File: config.mk
export PLATFORM = ihp-sg13g2
export DESIGN_NAME = insert_fifo_flat
export DESIGN_NICKNAME = d
export VERILOG_FILES = /design/src/rtl/insert_fifo_if.sv /design/src/rtl/insert_fifo.sv /design/src/flat_wrapper.sv
export SDC_FILE = /design/constraint.sdc
export NUM_CORES = 1
export LEC_CHECK = 0
export BUFFER_PORTS_ARGS = -buffer_cell sg13g2_buf_2
export CELL_PAD_IN_SITES_DETAIL_PLACEMENT = 0
export CELL_PAD_IN_SITES_GLOBAL_PLACEMENT = 1
export CORE_MARGIN = 25
export CORE_UTILIZATION = 45
export CTS_CLUSTER_SIZE = 7
export DETAILED_ROUTE_END_ITERATION = 12
export PLACE_DENSITY = 0.77
export SYNTH_ARGS = -nofsm -noshare
export SYNTH_HDL_FRONTEND = slang
export SYNTH_SLANG_ARGS = --single-unit
File: constraint.sdc
create_clock -name clk -period 1.45 [get_ports clk]
set_input_delay 0.145 -clock clk [delete_from_list [all_inputs] [get_ports clk]]
set_output_delay 0.145 -clock clk [all_outputs]
set_load 0.01 [all_outputs]
File: src/rtl/insert_fifo_if.sv
// insert_fifo_if -- handshake bundle between the AES-side producer, the byte
// serializer and the downstream byte FIFO.
//   load  : producer -> serializer, request to hand over a block
//   in    : producer -> serializer, block (in[top:top-7] is byte 0)
//   full  : FIFO -> serializer, no write may happen this cycle
//   push  : serializer -> FIFO, write strobe, one byte per cycle
//   data  : serializer -> FIFO, byte presented with push
//   ready : serializer -> producer, a load this cycle is accepted
//   done  : serializer -> producer, one-cycle pulse after the last byte
// master = producer/FIFO side, slave = serializer.
interface insert_fifo_if #(
  parameter int BLOCK_BYTES = 16
);
  logic                       load;
  logic [8*BLOCK_BYTES-1:0]   in;
  logic                       full;
  logic                       push;
  logic [7:0]                 data;
  logic                       ready;
  logic                       done;

  modport master (
    output load, in, full,
    input  push, data, ready, done
  );

  modport slave (
    input  load, in, full,
    output push, data, ready, done
  );
endinterface

File: src/rtl/insert_fifo.sv
// insert_fifo -- accepts a BLOCK_BYTES-wide block and writes it byte by byte,
// most significant byte first, into a downstream byte FIFO, stalling while
// the FIFO reports full.
//   clk   : system clock, rising edge
//   n_rst : asynchronous active-low reset
//   bus   : insert_fifo_if.slave (load/in/full in, push/data/ready/done out)
//
// state   | meaning
// --------+-----------------------------------------------------------
// ST_IDLE | waiting for load; ready high once out of reset
// ST_SEND | one byte offered per cycle, held while full is high
// ST_DONE | single-cycle done pulse, then back to ST_IDLE
module insert_fifo #(
  parameter int BLOCK_BYTES = 16
) (
  input  logic          clk,
  input  logic          n_rst,
  insert_fifo_if.slave  bus
);
  localparam int W  = 8 * BLOCK_BYTES;
  localparam int CW = (BLOCK_BYTES > 1) ? $clog2(BLOCK_BYTES) : 1;
  localparam logic [CW-1:0] LAST = CW'(BLOCK_BYTES - 1);

  typedef enum logic [1:0] {
    ST_IDLE = 2'd0,
    ST_SEND = 2'd1,
    ST_DONE = 2'd2
  } state_t;

  state_t         state, state_nxt;
  logic [W-1:0]   shift_reg, shift_nxt;
  logic [CW-1:0]  cnt, cnt_nxt;
  logic           armed;

  // The first edge after reset release only arms the block, so a load that
  // coincides with the release edge is never taken.
  always_ff @(posedge clk or negedge n_rst) begin
    if (!n_rst) begin
      armed <= 1'b0;
    end else begin
      armed <= 1'b1;
    end
  end

  always_ff @(posedge clk or negedge n_rst) begin
    if (!n_rst) begin
      state     <= ST_IDLE;
      shift_reg <= '0;
      cnt       <= '0;
    end else begin
      state     <= state_nxt;
      shift_reg <= shift_nxt;
      cnt       <= cnt_nxt;
    end
  end

  always_comb begin
    state_nxt = state;
    shift_nxt = shift_reg;
    cnt_nxt   = cnt;
    case (state)
      ST_IDLE: begin
        if (bus.load && armed) begin
          shift_nxt = bus.in;
          cnt_nxt   = '0;
          state_nxt = ST_SEND;
        end
      end
      ST_SEND: begin
        if (!bus.full) begin
          shift_nxt = {shift_reg[W-9:0], 8'h00};
          if (cnt == LAST) begin
            cnt_nxt   = '0;
            state_nxt = ST_DONE;
          end else begin
            cnt_nxt = cnt + CW'(1);
          end
        end
      end
      ST_DONE: begin
        state_nxt = ST_IDLE;
      end
      default: begin
        state_nxt = ST_IDLE;
      end
    endcase
  end

  // push follows full combinationally so the FIFO never sees a write
  // in a cycle it reports full.
  assign bus.push  = (state == ST_SEND) && !bus.full;
  assign bus.data  = (state == ST_SEND) ? shift_reg[W-1:W-8] : 8'h00;
  assign bus.ready = (state == ST_IDLE) && armed;
  assign bus.done  = (state == ST_DONE);
endmodule

File: src/flat_wrapper.sv
// flat-port wrapper written by rule: the top's interface ports become plain ports
module insert_fifo_flat 
#(
  parameter int BLOCK_BYTES = 16
)
  (clk, n_rst, bus_load, bus_in, bus_full, bus_push, bus_data, bus_ready, bus_done);
  insert_fifo_if #(.BLOCK_BYTES(BLOCK_BYTES)) bus_i ();
  input  logic clk;
  input  logic n_rst;
  input wire logic [$bits(bus_i.load)-1:0] bus_load;
  input wire logic [$bits(bus_i.in)-1:0] bus_in;
  input wire logic [$bits(bus_i.full)-1:0] bus_full;
  output wire logic [$bits(bus_i.push)-1:0] bus_push;
  output wire logic [$bits(bus_i.data)-1:0] bus_data;
  output wire logic [$bits(bus_i.ready)-1:0] bus_ready;
  output wire logic [$bits(bus_i.done)-1:0] bus_done;
  assign bus_i.load = bus_load;
  assign bus_i.in = bus_in;
  assign bus_i.full = bus_full;
  assign bus_push = bus_i.push;
  assign bus_data = bus_i.data;
  assign bus_ready = bus_i.ready;
  assign bus_done = bus_i.done;
  insert_fifo #(.BLOCK_BYTES(BLOCK_BYTES)) u_core (.clk(clk), .n_rst(n_rst), .bus(bus_i));
endmodule
==> flow_summary.ini <==
[critical_path]
reg2reg_from = u_core.state[1]$_DFFE_PN0P_
cp_peak_stage_delay_ns = 0.24
critical_path_peak_fanout = 8
crit_path_cell_trace = nor2_1, a22oi_1, buf_2, buf_2, buf_1, mux2_1
critical_path_class = flop to flop
critical_path_arrival_ns = 1.55
crit_path_top_delay_cell = dfrbpq_1
r2r_setup_slack_ns = 0.14
cp-startpoint = u_core.state[1]$_DFFE_PN0P_
cp_top_delay_family = buffers and inverters
critical_path_depth_in_cells = 6
crit_top_cell = buf_2
crit_start_category = flop
worst_setup_path_endpoint = u_core.shift_reg[32]$_DFFE_PN0P_
cp_data_required_time_ns = 1.69
cp.buffers_inverters = 3
r2r_cells = 6
endpoint_kind = flop
regToRegEndpoint = u_core.shift_reg[32]$_DFFE_PN0P_

[power_and_ir_drop]
power.static_leakage_nw = 845
internal_power_mw = 13.4
pwr_density_cell_mw_per_mm2 = 1100
switchingPower_mw = 3.36
clock_power_share_pct = 27.7
power_frac_seq_pct = 45.4
p_comb_share_pct = 26.9
total_power_mw = 16.7
switching_share_pct = 20.1
irDropWorstVdd_mv = 10.5

[placed_design]
placed_cells = 650
port-buffer-count = 142
dpl.hpwl_um = 18000
gp_routability_congestion = 0.546

[sta]
pins_over_their_fanout_limit = 1
report.final.hold_viol_count = 0
report.final.setup_viol = 0
max_freq_mhz = 763
rsz_0062_raised_after_global_routing = no
post-route-period-util_pct = 90.4
clock_skew_ns = 0.00587
layout_min_cycle_time_ns = 1.31
worst_pin_slew_ns = 0.249
fin_tns_setup_ns = 0
timing.slew.headroom_pct = 90.1
maxSlewViolCount = 0

[global_route]
grt_max_degree = 17
grt_first_pass_wirelength_um = 34600
first_global_vias = 4902
initial_antenna_violation_count = 0
grt_overflow_total = 0
gr-usage-all-layers_pct = 6.76

[floorplanning]
standard_cell_rows = 43
floorplan.initialDensity_pct = 45.7
die-width_um = 214
well_tap_count = 0
io-pin-count = 143
dieHeight_um = 214
fp.coreArea_mm2 = 0.0266
die_area_mm2 = 0.0459

[synth]
commonest_cells_post_synth = mux2_1, dfrbpq_1, buf_8, and2_1, buf_4
synth_area_per_cell_um2 = 26.2
synth_top_cells_by_area = dfrbpq_1, mux2_1, buf_8
synth_top_flop_cell = dfrbpq_1
yosys.cell_types.count = 25
synth.yosys.warnings = 1
yosys.area.top_type_share_pct = 54.4
synth.mux.area_fraction_pct = 36.1
synth_area_mm2 = 0.0121
post-synth-top-count-cell = mux2_1
main_combinational_cell_family_by_area_after_synthesis = multiplexers
synth-compound-area-share_pct = 1.42
synthXorXnorAreaFrac_pct = 0
postSynthCellCount = 464
ys_ff_latch = 135
seq_area_frac_synth_pct = 54.4
synth.largest_area_cell = dfrbpq_1
simple_gate_share_of_the_synthesized_area_pct = 2.90
synth.net_count = 596

[status]
violated_checks = fanout limit
run_status = finished with violations

[cells_and_area]
final_core_util_pct = 57.0
nFillCells = 1343
areaGrowthSynthToFinish_pct = 24.9
largest_reg_flops = 128
fin_cells = 714
n_antenna_cell = 0
finish.net_count = 841
area_taken_by_multi_input_logic_gates_mm2 = 0.00492
layout-drive-gt1-share_pct = 30.4
regArea_mm2 = 0.00661

[route]
dr.first_iter.drc_count = 174
dr_total_vias = 4275
drt-vias-per-instance = 5.99
antenna_nets_post_route = 0
wire_per_inst_um = 32.2
route.detailed.drc = 0
route.final.wire_length_um = 23000
detailedRoute.firstPassIterationCount = 4

[cts]
number_of_sinks_driven_by_the_clock_tree = 135
clock_path_buffers = 3
clk_transition_reported_paths_ns = 0.03
cts_tree = done
cts.repair_timing.setup_buffer_count = 0
cts.root.buffer_cell = buf_8
htree_levels = 5
clk-insertion-delay-late_ns = 0.37
cts_inserted_buffers = 49

[min_path]
hold_path.class = input port to flop

[flow_run]
timing.max_cap.violations = 0
## power groups by stage
stage                     clock network, mW  registers [mW]  logic (mW)
after floorplan                           0            7.45        3.93
after global placement                    0            7.63        4.42
after detailed placement                  0            7.66        4.50
after CTS                              4.68            7.63        4.55
after global routing                   4.88            7.72        4.87
final                                  4.64            7.60        4.51
## cells by family after synthesis
kind of cell	count (synthesis)
compound gates	15
mux	242
other cells	1
buf+inv	37
simple gates	34
flops	135
## metrics by stage
step / hold slack, ns / worst slack (ns) / area, µm²
detailed placement: 0.304 / 0.130 / 13500
global route: 0.0148 / 0.00880 / 15200
finish: 0.0409 / 0.139 / 15200
CTS: 0.00362 / 0.0618 / 15200
floorplan: 0.242 / 0.468 / 12100
global placement: 0.302 / 0.234 / 13500
## placed cells by master (no fill, tap or decap)
master,n
a21o_1,9
a21oi_1,2
a22oi_1,2
and2_1,11
and3_1,8
and4_1,2
buf_1,53
buf_16,16
buf_2,162
buf_4,3
buf_8,35
dfrbpq_1,135
dlygate4sd3_1,8
inv_1,10
mux2_1,242
nand2_1,1
nand2b_1,2
nand3_1,2
nand4_1,1
nor2_1,2
nor2b_1,2
nor2b_2,1
nor3_1,1
o21ai_1,2
or3_1,1
tiehi,1
## what timing repair did
item | CTS | global route
hold endpoints to repair | 7 | 1
resized for setup | 0 | 1
hold buffers | 7 | 1
setup endpoints to repair | 0 | 8
## cell type report
| class | instances | share of cell area, % |
|---|---|---|
| Clock buffer | 49 | 9.92 |
| Tie cell | 1 | 0.0478 |
| Sequential cell | 135 | 43.6 |
| Clock inverter | 7 | 0.251 |
| Timing Repair Buffer | 228 | 13.7 |
| Multi-Input combinational cell | 291 | 32.4 |
| Inverter | 3 | 0.108 |
## per-layer routing
layer | up-vias | GRT usage, % | routed length [µm]
Metal3 | 44 | 11.0 | 10400
Metal2 | 1941 | 16.5 | 12300
Metal1 | 2290 | - | -
Metal5 | - | 0 | 0
Metal4 | 0 | 0.0578 | 246
## worst register-to-register path, delay by kind of cell, from the launching register on
kind,cells,stage delay [ns]
buffers and inverters,3,0.47
muxes,1,0.21
AOI/OAI and AO/OA,1,0.14
and+or+nand+nor,1,0.13
DFF,1,0.24
## how the worst min path moves through the flow
stage                                          from                         endpoint  slack (ns)  cells past startpoint
floorplan                                     n_rst           u_core.armed$_DFF_PN0_        0.24                      0
global placement    u_core.shift_reg[0]$_DFFE_PN0P_  u_core.shift_reg[0]$_DFFE_PN0P_        0.30                      1
detailed placement  u_core.shift_reg[6]$_DFFE_PN0P_  u_core.shift_reg[6]$_DFFE_PN0P_        0.30                      1
CTS                                       bus_in[2]  u_core.shift_reg[2]$_DFFE_PN0P_       0.004                      3
global route                               bus_full        u_core.cnt[0]$_DFFE_PN0P_        0.01                      3
finish                                     bus_full        u_core.cnt[0]$_DFFE_PN0P_        0.04                      3
Note: power is estimated with default switching activity, not from simulation.
